==> src/rtl/param_fir.sv <==
// Stereo time-multiplexed FIR: one tap per clock, shared coefficient ROM,
// full-precision accumulation, optional rounding, saturating output stage.
module param_fir #(
  parameter int DATA_W    = 16,
  parameter int COEF_W    = 16,
  parameter int TAPS      = 1021,
  parameter int OUT_SHIFT = 15,
  parameter int ROUND     = 0
) (
  input  logic                               clk,
  input  logic                               rst,
  input  logic                               sequencing,
  input  logic signed [DATA_W-1:0]           lft_in,
  input  logic signed [DATA_W-1:0]           rht_in,
  output logic        [$clog2(TAPS)-1:0]     coef_addr,
  input  logic signed [COEF_W-1:0]           coef_in,
  output logic signed [DATA_W-1:0]           filtered_L,
  output logic signed [DATA_W-1:0]           filtered_R,
  output logic                               out_valid,
  output logic                               abort
);
  localparam int AW    = $clog2(TAPS);
  localparam int ACC_W = DATA_W + COEF_W + $clog2(TAPS);
  localparam int PW    = DATA_W + COEF_W;

  // Rounding offset and saturation bounds, one bit wider than the accumulator
  // so the rounding add can never wrap.
  localparam logic signed [ACC_W:0] RND =
    (ROUND != 0 && OUT_SHIFT > 0) ? ((ACC_W+1)'(1) << (OUT_SHIFT > 0 ? OUT_SHIFT-1 : 0)) : '0;
  localparam logic signed [ACC_W:0] MAXV = {{(ACC_W-DATA_W+2){1'b0}}, {(DATA_W-1){1'b1}}};
  localparam logic signed [ACC_W:0] MINV = ~MAXV;

  typedef enum logic [1:0] {IDLE, MAC, DONE, HOLD} state_t;

  state_t state, state_nxt;

  logic signed [ACC_W-1:0] acc_l, acc_r;
  logic signed [PW-1:0]    prod_l, prod_r;
  logic                    last_tap;

  assign prod_l = PW'(coef_in) * PW'(lft_in);
  assign prod_r = PW'(coef_in) * PW'(rht_in);

  // The address wraps to 0 after issuing the last tap, so seeing 0 while in
  // MAC means this edge consumes coef[TAPS-1].
  assign last_tap = (coef_addr == '0);

  function automatic logic signed [DATA_W-1:0] scale(input logic signed [ACC_W-1:0] a);
    logic signed [ACC_W:0] t;
    t = (ACC_W+1)'(a) + RND;
    t = t >>> OUT_SHIFT;
    if (t > MAXV)      scale = MAXV[DATA_W-1:0];
    else if (t < MINV) scale = MINV[DATA_W-1:0];
    else               scale = t[DATA_W-1:0];
  endfunction

  // State register.
  always_ff @(posedge clk) begin
    if (rst) state <= IDLE;
    else     state <= state_nxt;
  end

  // Next-state logic; HOLD blocks retriggering until sequencing drops.
  always_comb begin
    state_nxt = state;
    unique case (state)
      IDLE:    if (sequencing) state_nxt = MAC;
      MAC:     if (!sequencing) state_nxt = IDLE;
               else if (last_tap) state_nxt = DONE;
      DONE:    state_nxt = HOLD;
      HOLD:    if (!sequencing) state_nxt = IDLE;
      default: state_nxt = IDLE;
    endcase
  end

  // Datapath: address sequencing, accumulation, output stage, status pulses.
  always_ff @(posedge clk) begin
    if (rst) begin
      acc_l      <= '0;
      acc_r      <= '0;
      coef_addr  <= '0;
      filtered_L <= '0;
      filtered_R <= '0;
      out_valid  <= 1'b0;
      abort      <= 1'b0;
    end else begin
      out_valid <= 1'b0;
      abort     <= 1'b0;
      unique case (state)
        IDLE: begin
          acc_l     <= '0;
          acc_r     <= '0;
          coef_addr <= sequencing ? AW'(1) : '0;
        end
        MAC: begin
          if (!sequencing) begin
            acc_l     <= '0;
            acc_r     <= '0;
            coef_addr <= '0;
            abort     <= 1'b1;
          end else begin
            acc_l <= acc_l + ACC_W'(prod_l);
            acc_r <= acc_r + ACC_W'(prod_r);
            if (last_tap || coef_addr == AW'(TAPS-1)) coef_addr <= '0;
            else                                      coef_addr <= coef_addr + 1'b1;
          end
        end
        DONE: begin
          filtered_L <= scale(acc_l);
          filtered_R <= scale(acc_r);
          out_valid  <= 1'b1;
          acc_l      <= '0;
          acc_r      <= '0;
        end
        HOLD: ;
        default: ;
      endcase
    end
  end
endmodule

==> config.mk <==
export PLATFORM = ihp-sg13g2
export DESIGN_NAME = param_fir
export DESIGN_NICKNAME = d
export VERILOG_FILES = /design/src/rtl/param_fir.sv
export SDC_FILE = /design/constraint.sdc
export NUM_CORES = 2
export LEC_CHECK = 0
export BUFFER_PORTS_ARGS = -buffer_cell sg13g2_buf_2
export CORE_MARGIN = 24
export CORE_UTILIZATION = 55
export DETAILED_ROUTE_END_ITERATION = 12
export PLACE_DENSITY = 0.71
export SYNTH_ARGS = -nofsm -noshare
export SYNTH_HDL_FRONTEND = slang
export SYNTH_SLANG_ARGS = --single-unit
export TNS_END_PERCENT = 20
==> constraint.sdc <==
create_clock -name clk -period 17.4 [get_ports clk]
set_input_delay 5.22 -clock clk [delete_from_list [all_inputs] [get_ports clk]]
set_output_delay 5.22 -clock clk [all_outputs]
set_load 0.1 [all_outputs]
==> ihp-sg13g2_excerpts/config.mk <==
# Excerpt of ihp-sg13g2/config.mk
# A value set with ?= is a default, which the design's own settings replace.
export DONT_USE_CELLS += \
sg13g2_lgcp_1 \
sg13g2_sighold \
sg13g2_slgcp_1 \
sg13g2_dfrbp_2
export IO_PLACER_V ?= Metal2
export IO_PLACER_H ?= Metal3
export MIN_ROUTING_LAYER    ?= Metal2
export MAX_ROUTING_LAYER    ?= Metal5
==> ihp-sg13g2_excerpts/tech.lef <==
# Excerpt of ihp-sg13g2/lef/sg13g2_tech.lef
LAYER Metal2
  TYPE ROUTING ;
  DIRECTION VERTICAL ;
  PITCH 0.48 ;
  WIDTH 0.20 ;
END Metal2
LAYER Metal3
  TYPE ROUTING ;
  DIRECTION HORIZONTAL ;
  PITCH 0.42 ;
  WIDTH 0.20 ;
END Metal3
LAYER Metal4
  TYPE ROUTING ;
  DIRECTION VERTICAL ;
  PITCH 0.48 ;
  WIDTH 0.20 ;
END Metal4
LAYER Metal5
  TYPE ROUTING ;
  DIRECTION HORIZONTAL ;
  PITCH 0.42 ;
  WIDTH 0.20 ;
END Metal5
# Excerpt of ihp-sg13g2/lef/sg13g2_stdcell.lef
SITE CoreSite
  CLASS CORE ;
  SIZE 0.48 BY 3.78 ;
END CoreSite
==> ihp-sg13g2_excerpts/setRC.tcl <==
# Excerpt of ihp-sg13g2/setRC.tcl
# Resistance in kohm and capacitance in pF, per um of wire. Final timing uses extracted values instead.
set_layer_rc -layer Metal2 -resistance 2.53519E-03 -capacitance 1.69121E-04
set_layer_rc -layer Metal3 -resistance 1.54329E-03 -capacitance 1.82832E-04
set_layer_rc -layer Metal4 -resistance 6.31424E-04 -capacitance 1.66454E-04
set_layer_rc -layer Metal5 -resistance 6.84051E-04 -capacitance 8.57431E-05
set_wire_rc -signal -resistance 2.07259E-03 -capacitance 1.73072E-04
set_wire_rc -clock -resistance 2.48603E-03 -capacitance 1.44812E-04
==> ihp-sg13g2_excerpts/cells.lib <==
/* Parts of the Liberty data used for synthesis and timing (excerpt, values as in the source). It
   holds, for a selection of cell families, the type with the most total area after synthesis. Some
   cells of the worst setup path after synthesis are included. Delay tables are given for some arcs
   of that path, cut to the rows and columns near its slews and loads. Where several tables fit an
   arc's edges, the slowest sets its delay; tables that set no delay on this path are left out.
   Further tables are examples, with their first few index points only. Everything else is left out.
   */
/* ihp-sg13g2/lib/sg13g2_stdcell_typ_1p20V_25C.lib */
library (sg13g2_stdcell_typ_1p20V_25C) {
  delay_model : table_lookup;
  capacitive_load_unit (1,pf);
  leakage_power_unit : "1pW";
  time_unit : "1ns";
  voltage_unit : "1V";
  nom_temperature : 25;
  nom_voltage : 1.2;
  operating_conditions (sg13g2_stdcell_typ_1p20V_25C) {
    process : 1;
    temperature : 25;
    voltage : 1.2;
  }
  power_lut_template (POWER_7x7ds1) {
    variable_1 : input_transition_time;
    variable_2 : total_output_net_capacitance;
  }
  lu_table_template (TIMING_DELAY_7x7ds1) {
    variable_1 : input_net_transition;
    variable_2 : total_output_net_capacitance;
  }
  cell (sg13g2_a21oi_1) {
    area : 9.072;
    pin (Y) {
      direction : "output";
      function : "!((A1*A2)+B1)";
      timing () {
        related_pin : "B1";
        timing_sense : negative_unate;
        timing_type : combinational;
        when : "(A1 * !A2)";
        cell_fall (TIMING_DELAY_7x7ds1) {
          index_1 ("0.0966, 0.174");
          index_2 ("0.001, 0.0234");
          values ( \
            "0.0440485, 0.120523", \
            "0.0556424, 0.155019" \
          );
        }
      }
    }
    pin (A1) {
      direction : "input";
      capacitance : 0.00301392;
    }
    pin (A2) {
      direction : "input";
      capacitance : 0.00304949;
    }
    pin (B1) {
      direction : "input";
      capacitance : 0.00287829;
    }
  }
  cell (sg13g2_and2_1) {
    area : 9.072;
    pin (X) {
      direction : "output";
      function : "(A*B)";
      timing () {
        related_pin : "B";
        timing_sense : positive_unate;
        timing_type : combinational;
        cell_fall (TIMING_DELAY_7x7ds1) {
          index_1 ("0.0186, 0.0966, 0.174");
          index_2 ("0.001, 0.0234, 0.039");
          values ( \
            "0.0614448, 0.117965, 0.153018", \
            "0.0973659, 0.155017, 0.190214", \
            "0.120862, 0.179861, 0.215178" \
          );
        }
      }
    }
    pin (A) {
      direction : "input";
      capacitance : 0.00254256;
    }
    pin (B) {
      direction : "input";
      capacitance : 0.00253612;
    }
  }
  cell (sg13g2_buf_2) {
    area : 9.072;
    pin (X) {
      direction : "output";
      function : "A";
      timing () {
        related_pin : "A";
        timing_sense : positive_unate;
        timing_type : combinational;
        cell_rise (TIMING_DELAY_7x7ds1) {
          index_1 ("0.0186, 0.0966, 0.174");
          index_2 ("0.001, 0.0468");
          values ( \
            "0.0560683, 0.126202", \
            "0.0935084, 0.164723", \
            "0.117733, 0.190429" \
          );
        }
      }
    }
    pin (A) {
      direction : "input";
      capacitance : 0.00261926;
    }
  }
  cell (sg13g2_dfrbpq_1) {
    area : 48.9888;
    cell_leakage_power : 510.516;
    pin (Q) {
      direction : "output";
      function : "IQ";
    }
    pin (CLK) {
      direction : "input";
      capacitance : 0.00276968;
    }
    pin (D) {
      direction : "input";
      capacitance : 0.00141962;
    }
    pin (RESET_B) {
      direction : "input";
      capacitance : 0.00508666;
    }
    ff (IQ,IQN) {
      clear : "RESET_B'";
      clocked_on : "CLK";
      next_state : "D";
    }
  }
  cell (sg13g2_mux2_1) {
    area : 18.144;
    pin (X) {
      direction : "output";
      function : "(!S*A0)+(S*A1)";
      timing () {
        related_pin : "S";
        timing_sense : negative_unate;
        timing_type : combinational;
        when : "(A0 * !A1)";
        cell_fall (TIMING_DELAY_7x7ds1) {
          index_1 ("0.0186, 0.0966");
          index_2 ("0.001, 0.0234");
          values ( \
            "0.138607, 0.204684", \
            "0.171992, 0.237997" \
          );
        }
      }
    }
    pin (A0) {
      direction : "input";
      capacitance : 0.00278055;
    }
    pin (A1) {
      direction : "input";
      capacitance : 0.00288461;
    }
    pin (S) {
      direction : "input";
      capacitance : 0.00505031;
    }
  }
  cell (sg13g2_nand2_1) {
    area : 7.2576;
    cell_leakage_power : 81.2456;
    pin (Y) {
      direction : "output";
      function : "!(A*B)";
      internal_power () {
        related_pin : "B";
        rise_power (POWER_7x7ds1) {
          index_1 ("0.0186, 0.0966, 0.174");
          index_2 ("0.001, 0.0234");
          values ( \
            "0.00191815, 0.00206323", \
            "0.00176814, 0.00192937", \
            "0.00188254, 0.00186873" \
          );
        }
      }
    }
    pin (A) {
      direction : "input";
      capacitance : 0.00288593;
    }
    pin (B) {
      direction : "input";
      capacitance : 0.00297812;
    }
  }
  cell (sg13g2_o21ai_1) {
    area : 9.072;
    cell_leakage_power : 126.64;
    pin (Y) {
      direction : "output";
      function : "!((A1+A2)*B1)";
      timing () {
        related_pin : "A2";
        timing_sense : negative_unate;
        timing_type : combinational;
        cell_fall (TIMING_DELAY_7x7ds1) {
          index_1 ("0.0186, 0.0966, 0.174");
          index_2 ("0.001, 0.0234, 0.039");
          values ( \
            "0.0393224, 0.133673, 0.19786", \
            "0.0625656, 0.168741, 0.233757", \
            "0.0752713, 0.197652, 0.26575" \
          );
        }
      }
    }
    pin (A1) {
      direction : "input";
      capacitance : 0.00337155;
    }
    pin (A2) {
      direction : "input";
      capacitance : 0.0033406;
    }
    pin (B1) {
      direction : "input";
      capacitance : 0.00320963;
    }
  }
  cell (sg13g2_or4_1) {
    area : 14.5152;
    pin (X) {
      direction : "output";
      function : "(A+B+C+D)";
      timing () {
        related_pin : "C";
        timing_sense : positive_unate;
        timing_type : combinational;
        cell_fall (TIMING_DELAY_7x7ds1) {
          index_1 ("0.0186, 0.0966, 0.174");
          index_2 ("0.001, 0.0234");
          values ( \
            "0.166238, 0.252877", \
            "0.191865, 0.279143", \
            "0.213231, 0.301363" \
          );
        }
      }
    }
    pin (A) {
      direction : "input";
      capacitance : 0.00258785;
    }
    pin (B) {
      direction : "input";
      capacitance : 0.00249715;
    }
    pin (C) {
      direction : "input";
      capacitance : 0.00246439;
    }
    pin (D) {
      direction : "input";
      capacitance : 0.00238229;
    }
  }
  cell (sg13g2_xnor2_1) {
    area : 14.5152;
    cell_leakage_power : 194.767;
    pin (Y) {
      direction : "output";
      function : "!(A^B)";
      internal_power () {
        related_pin : "B";
        rise_power (POWER_7x7ds1) {
          index_1 ("0.0186, 0.0966");
          index_2 ("0.001, 0.0234, 0.039");
          values ( \
            "0.00795466, 0.0079216, 0.00774113", \
            "0.00761747, 0.00777512, 0.00773681" \
          );
        }
      }
    }
    pin (A) {
      direction : "input";
      capacitance : 0.00562179;
    }
    pin (B) {
      direction : "input";
      capacitance : 0.00508831;
    }
  }
  cell (sg13g2_xor2_1) {
    area : 14.5152;
    pin (X) {
      direction : "output";
      function : "(A^B)";
      timing () {
        related_pin : "A";
        timing_sense : positive_unate;
        timing_type : combinational;
        when : "!B";
        cell_rise (TIMING_DELAY_7x7ds1) {
          index_1 ("0.0186, 0.0966");
          index_2 ("0.001, 0.0234");
          values ( \
            "0.0718354, 0.20564", \
            "0.108702, 0.241829" \
          );
        }
      }
    }
    pin (A) {
      direction : "input";
      capacitance : 0.00574527;
    }
    pin (B) {
      direction : "input";
      capacitance : 0.00513561;
    }
  }
}
After elaboration in Yosys (flattened, before gate mapping)
Cells that the tools add are included.
- flip-flop bits (word level): 130
- logic and storage cells: 52
- add/sub/neg operators: 3
- $mul: 2
- $lt $le $gt $ge: 4
- equal/unequal tests: 7
- mux-type cells: 19
- bitwise operators: 1
- reductions and logical operators: 8
- operator list (operator ; count):
    42-bit case mux with 2 select lines ; 2
    42-bit by 32-bit adder with 42-bit output ; 2
    42-bit two-way mux ; 2
    16-bit by 16-bit multiplier with 32-bit output ; 2
    16-bit two-way mux ; 4
    27-bit by 16-bit greater-than comparator with 1-bit output (second input constant) ; 2
    27-bit by 16-bit less-than comparator with 1-bit output (second input constant) ; 2
    10-bit two-way mux ; 2
    10-bit case mux with 2 select lines ; 1
    10-bit by 1-bit adder with 10-bit output (second input constant) ; 1
    10-bit == test (second input constant) ; 1
    10-bit logical NOT ; 1
    2-bit two-way mux ; 4
    2-bit case mux with 4 select lines ; 1
    2-bit == test (second input constant) ; 2
    2-bit inequality test (second input constant) ; 2
    2-bit nonzero test ; 2
    2-bit OR reduction ; 2
    1-bit two-way mux ; 3
    3-bit inequality test (second input constant) ; 1
    3-bit AND reduction ; 1
    2-bit by 1-bit == test with 1-bit output (second input constant) ; 1
    2-bit logical NOT ; 1
    1-bit logical OR ; 1
    1-bit NOT ; 1

Depth between registers and ports, before layout
- depth after elaboration: 5
- depth in mapped cells: 40

Worst setup path before layout
No wires, ideal clock.
- path type: input to register
- from: input port rht_in[2]
- to: register acc_r[41]
- setup time: 0.125 ns
- arrival: 9.052 ns
- required time: 17.275 ns
- setup slack: 8.224 ns
- stages: 37
- buffers on the path: 10
- path through: buf_4 xor2_1 buf_1 mux2_1 buf_1 buf_2 and2_1 o21ai_1 buf_2 xor2_1 nand3b_1 nand3_1 buf_1 a221oi_1 buf_2 or4_1 nand4_1 xnor2_1 or3_1 buf_2 a21oi_1 nand3_1 a21o_1 a21oi_1 o21ai_1 a221oi_1 o21ai_1 a21oi_1 nor3_1 o21ai_1 a221oi_1 buf_2 or4_1 buf_2 and2_1 a221oi_1 a21oi_1
- word-level cells in the longest chain between the ends: 4
- ends and longest elaborated chain (item ; line ; RTL):
    start, declared ; 14 ; input logic signed [DATA_W-1:0] rht_in,
    16-bit by 16-bit multiplier with 32-bit output ; 42 ; assign prod_r = PW'(coef_in) * PW'(rht_in);
    42-bit by 32-bit adder with 42-bit output ; 103 ; acc_r <= acc_r + ACC_W'(prod_r);
    42-bit two-way mux ; 96 ; if (!sequencing) begin
    42-bit case mux with 2 select lines ; 89 ; unique case (state)
    end signal, assigned ; 103 ;
    end, declared ; 37 ; logic signed [ACC_W-1:0] acc_l, acc_r;
Every way passes these cells.
A chain may end at the register's enable or synchronous reset.

Final worst setup path
- from: input port coef_in[2]
- to: register acc_r[40]
- word-level cells in the longest chain between the ends: 4
- ends and longest elaborated chain (item ; line ; RTL):
    start, declared ; 16 ; input logic signed [COEF_W-1:0] coef_in,
    16-bit by 16-bit multiplier with 32-bit output ; 42 ;
    42-bit by 32-bit adder with 42-bit output ; 103 ;
    42-bit two-way mux ; 96 ;
    42-bit case mux with 2 select lines ; 89 ;
Every way passes these cells.

The excerpt's cells in the synthesized netlist
- instances and area (library cell ; count ; area of all instances (sq um)):
    xnor2_1 ; 969 ; 14065.2
    nand2_1 ; 1004 ; 7286.6
    o21ai_1 ; 795 ; 7212.2
    dfrbpq_1 ; 130 ; 6368.5
    a21oi_1 ; 565 ; 5125.7
    xor2_1 ; 310 ; 4499.7
    and2_1 ; 200 ; 1814.4
    buf_2 ; 179 ; 1623.9
    mux2_1 ; 56 ; 1016.1
    or4_1 ; 25 ; 362.9
    other types (28) ; 3536 ; 33708.2
    total ; 7769 ; 83083.5

Cell delays on the worst setup path before layout
No wires, ideal clock.
- path type: input to register
- arrival at the input port: 5.2200 ns
- arc by arc (library cell ; timing arc ; transitions ; input transition (ns) ; load capacitance (pF) ; arc delay (ns) ; arrival at the output (ns)):
    buf_4 ; A->X ; rise->rise ; 0.0000 ; 0.0330 ; 0.0870 ; 5.3070
    xor2_1 ; B->X ; rise->rise ; 0.0489 ; 0.0023 ; 0.0945 ; 5.4014
    buf_1 ; A->X ; rise->rise ; 0.0491 ; 0.0174 ; 0.1108 ; 5.5122
    mux2_1 ; S->X ; rise->fall ; 0.0801 ; 0.0022 ; 0.1686 ; 5.6808
    buf_1 ; A->X ; fall->fall ; 0.0337 ; 0.0054 ; 0.0700 ; 5.7508
    buf_2 ; A->X ; fall->fall ; 0.0277 ; 0.0359 ; 0.1123 ; 5.8631
    and2_1 ; B->X ; fall->fall ; 0.0664 ; 0.0033 ; 0.0893 ; 5.9523
    o21ai_1 ; A1->Y ; fall->rise ; 0.0232 ; 0.0027 ; 0.0802 ; 6.0325
    buf_2 ; A->X ; rise->rise ; 0.0680 ; 0.0222 ; 0.1126 ; 6.1451
    xor2_1 ; A->X ; rise->rise ; 0.0576 ; 0.0109 ; 0.1495 ; 6.2947
    nand3b_1 ; A_N->Y ; rise->rise ; 0.1222 ; 0.0057 ; 0.1091 ; 6.4037
    nand3_1 ; C->Y ; rise->fall ; 0.0615 ; 0.0022 ; 0.0789 ; 6.4827
    [13 not listed] ; -- ; -- ; -- ; -- ; -- ; --
    a221oi_1 ; B2->Y ; fall->rise ; 0.0583 ; 0.0035 ; 0.1447 ; 8.0254
    o21ai_1 ; A2->Y ; rise->fall ; 0.1153 ; 0.0030 ; 0.0755 ; 8.1009
    a21oi_1 ; A2->Y ; fall->rise ; 0.0406 ; 0.0125 ; 0.1309 ; 8.2318
    nor3_1 ; B->Y ; rise->fall ; 0.1324 ; 0.0032 ; 0.0702 ; 8.3020
    o21ai_1 ; A2->Y ; fall->rise ; 0.0440 ; 0.0029 ; 0.0817 ; 8.3838
    a221oi_1 ; B1->Y ; rise->fall ; 0.0693 ; 0.0026 ; 0.0734 ; 8.4571
    buf_2 ; A->X ; fall->fall ; 0.0704 ; 0.0083 ; 0.0950 ; 8.5522
    or4_1 ; C->X ; fall->fall ; 0.0280 ; 0.0026 ; 0.1754 ; 8.7276
    buf_2 ; A->X ; fall->fall ; 0.0408 ; 0.0080 ; 0.0808 ; 8.8084
    and2_1 ; B->X ; fall->fall ; 0.0265 ; 0.0030 ; 0.0701 ; 8.8785
    a221oi_1 ; A1->Y ; fall->rise ; 0.0230 ; 0.0030 ; 0.1258 ; 9.0044
    a21oi_1 ; B1->Y ; rise->fall ; 0.1075 ; 0.0014 ; 0.0472 ; 9.0516
- arrival: 9.0516 ns
- required time: 17.2755 ns
- setup slack: 8.2239 ns

==> impl_metrics.env <==
export IMPL_routedWlPerCell_um=24.52
export IMPL_crit_path_end_kind="flop"
export IMPL_drive_gt1_share_pct=2.171
export IMPL_cap_violations=0
export IMPL_cpMostUsedCell="o21ai_1"
export IMPL_drt_vias_per_instance=6.713
export IMPL_pwr_share_clk_pct=8.4
export IMPL_cts_resized=0
export IMPL_clk_latency_ns=0.34
export IMPL_reg2reg_slack_ns=12.56
export IMPL_hold_class="flop to flop"
export IMPL_pre_cts_ws_ns=6.693
export IMPL_startpoint="coef_in[2]"
export IMPL_nNetsFinal=7514
export IMPL_tightestPinTransition_ns=0.6756
export IMPL_cts_tree="done"
export IMPL_metal2_usage_pct=30.34
export IMPL_final_hold_viol_count=0
export IMPL_switching_power_w=0.003657
export IMPL_combPwrFrac_pct=83.6
export IMPL_cp_start_kind="primary input"
export IMPL_core_region_area_mm2=0.1497
export IMPL_final_setup_tns_ns=0
export IMPL_fin_crit_sh_pct=60.40
export IMPL_ys_ff_latch=130
export IMPL_setup_viol=0
export IMPL_grt_pass1_vias=45550
export IMPL_dieArea_mm2=0.1907
export IMPL_dr_pass1_iters=7
export IMPL_cellLeakagePower_nw=4627
export IMPL_clock_fmax_mhz=95.15
export IMPL_skew_ns=0.05966
export IMPL_grtUsageTotal_pct=12.01
export IMPL_yosysWarnings=1
export IMPL_cts_hold_fix_buffers=0
export IMPL_crit_path_max_incr_delay_ns=0.35
export IMPL_use_metal4_pct=0.3693
export IMPL_cts_sinks=130
export IMPL_area_growth_pct=-3.537
export IMPL_arrival_ns=10.72
export IMPL_gp_congestion=0.5037
export IMPL_rows=102
export IMPL_netlist_instances=7769
export IMPL_use_metal3_pct=18.49
export IMPL_status="complete, but fails checks"
export IMPL_rsz0062_at_grt="false"
export IMPL_crit_end="acc_r[40]"
export IMPL_maxSlewHeadroom_pct=73.05
export IMPL_cts_path_max_buffers=3
export IMPL_antenna_found_initial=0
export IMPL_power_switching_share_pct=53.05
export IMPL_n_antenna_cell=0
export IMPL_die_y_um=436.7
export IMPL_worstRegToRegCells=28
export IMPL_clock_root_buffer="buf_16"
export IMPL_ant_nets=0
export IMPL_required_ns=17.62
export IMPL_fin_ws_ns=6.891
export IMPL_crit_reg2reg_launch="acc_l[5]"
export IMPL_gr_total_overflow=0
export IMPL_irDropWorstVdd_mv=4.838
export IMPL_wirelength_um=183000
export IMPL_grt_pass1_wl_um=286800
export IMPL_postCtsSetupRepairBufs=0
export IMPL_p_per_area_mw_per_mm2=86.00
export IMPL_yosysSeqAreaShare_pct=7.665
export IMPL_pwr_share_seq_pct=8.0
export IMPL_crit_slowest_cell="xor2_1"
export IMPL_violations="max-fanout violations"
export IMPL_drt_iter0_markers=3396
export IMPL_slew_violations=0
export IMPL_r2r_end="acc_l[39]"
export IMPL_dpl_hpwl_um=150900
export IMPL_busiest_layer="Metal2"
export IMPL_synth_area_per_cell_um2=10.70
export IMPL_n_tap_cell=0
export IMPL_yosysUniqueCellTypes=38
export IMPL_portBuffers=94
export IMPL_critPathKind="primary input to flop"
export IMPL_numCtsBuffers=49
export IMPL_fin_crit_ns=10.51
export IMPL_io_pins=95
export IMPL_drv_fanout=1
export IMPL_synth_top_flop_cell="dfrbpq_1"
export IMPL_grt_max_degree=17
export IMPL_syn_area_mm2=0.08309
export IMPL_clk_pin_slew_ns=0.02
export IMPL_die_x_um=436.7
export IMPL_initial_utilization_pct=55.50
export IMPL_via_count=50100
export IMPL_p_int_w=0.003232
export IMPL_cts_max_level=5
export IMPL_crit_fanout=8
export IMPL_drc=0
export IMPL_fin_util_pct=53.54
logic make-up (layout without fill, tap and decap cells):
group / after synthesis / in the layout / synth area share [%]
other cells: 1 / 130 / 0.008735
xor+xnor: 1279 / 1279 / 22.34
mux: 57 / 57 / 1.269
buf+inv: 1339 / 904 / 14.52
compound gates: 1935 / 1935 / 23.27
simple gates: 3028 / 3028 / 30.93
flops: 130 / 130 / 7.665
final cells by class:
class,count,area (um2)
flip-flops and latches,130,6369
inverters,226,1230
clock buffers,49,2223
clock inverters,2,10.89
tie cells,130,943.5
multi-input cells,6299,64660
repair buffers,627,4721
fillers,9253,69570
metrics by stage:
stage	power (W)	instance area (um2)	hold slack, ns	std cells
after CTS	0.006831	80150	0.2945	7463
after global placement	0.006099	77920	0.2833	7412
final	0.006893	80150	0.2912	7463
after detailed placement	0.006214	77920	0.2886	7412
after floorplan	0.005524	84030	0.3162	7898
after global routing	0.007556	80150	0.3073	7463
cell usage after synthesis (27+ instances only):
cell type / count / share of area, %
nor2b_1: 111 / 1.2
nand2_1: 1004 / 8.8
buf_4: 102 / 1.8
inv_1: 226 / 1.5
buf_2: 179 / 2.0
xnor2_1: 969 / 17
nand3b_1: 38 / 0.58
nor2_1: 647 / 5.7
mux2_1: 56 / 1.2
o21ai_1: 795 / 8.7
or2_1: 131 / 1.4
and3_1: 57 / 0.87
a21o_1: 179 / 2.7
a221oi_1: 107 / 1.9
a21oi_1: 565 / 6.2
a22oi_1: 280 / 3.7
buf_1: 742 / 6.5
and2_1: 200 / 2.2
nor4_1: 41 / 0.54
or3_1: 49 / 0.75
xor2_1: 310 / 5.4
and4_1: 27 / 0.47
nor3_1: 140 / 1.5
nand3_1: 226 / 2.5
buf_8: 80 / 2.3
nand4_1: 163 / 2.1
dfrbpq_1: 130 / 7.7
nand2b_1: 159 / 1.7
registers in the layout, summed over array words and instances, names as in the netlist:
register    flops
acc_l          42
acc_r          42
filtered_L     16
filtered_R     16
coef_addr      10
state           2
abort           1
out_valid       1
how the worst min path moves through the flow:
stage | from | endpoint | slack, ns | cells after the start
6_report | filtered_L[14] | filtered_L[14] | 0.29 | 2
4_1_cts | filtered_L[9] | filtered_L[9] | 0.29 | 2
3_3_place_gp | filtered_L[10] | filtered_L[10] | 0.28 | 2
5_1_grt | filtered_R[12] | filtered_R[12] | 0.31 | 2
2_1_floorplan | acc_l[3] | acc_l[3] | 0.32 | 2
3_5_place_dp | filtered_L[9] | filtered_L[9] | 0.29 | 2
power groups by stage:
stage	clock network, W	logic (W)	registers, W
floorplan	0	0.00497	0.000555
global placement	0	0.00554	0.000556
detailed placement	0	0.00566	0.000557
CTS	0.000583	0.00569	0.000554
global route	0.000604	0.00639	0.000562
finish	0.000579	0.00576	0.000553
layout by cell type (no fill, tap or decap), types with 130 or more instances in the layout:
cell type     n
a21oi_1     565
inv_1       228
nand4_1     163
nor2_1      647
or2_1       131
a22oi_1     280
xnor2_1     969
nand3_1     226
xor2_1      310
nand2_1    1004
buf_1       533
nand2b_1    159
a21o_1      179
dfrbpq_1    130
nor3_1      140
and2_1      200
o21ai_1     795
tiehi       130
critical path: cells and delay by family:
family / cells / cell delay (ns)
AOI/OAI and AO/OA: 15 / 2.28
xor gates and xnor gates: 5 / 1.01
buffers and inverters: 7 / 1.12
muxes: 2 / 0.41
and+or+nand+nor: 5 / 0.68
metal layers:
metal	wire, um	share of wire [%]	vias up
Metal1	-	-	25010
Metal2	91620	50	22930
Metal3	77900	43	2121
Metal4	13260	7.2	42
Metal5	184	0.10	-
Power figures use the tool's default switching activity.
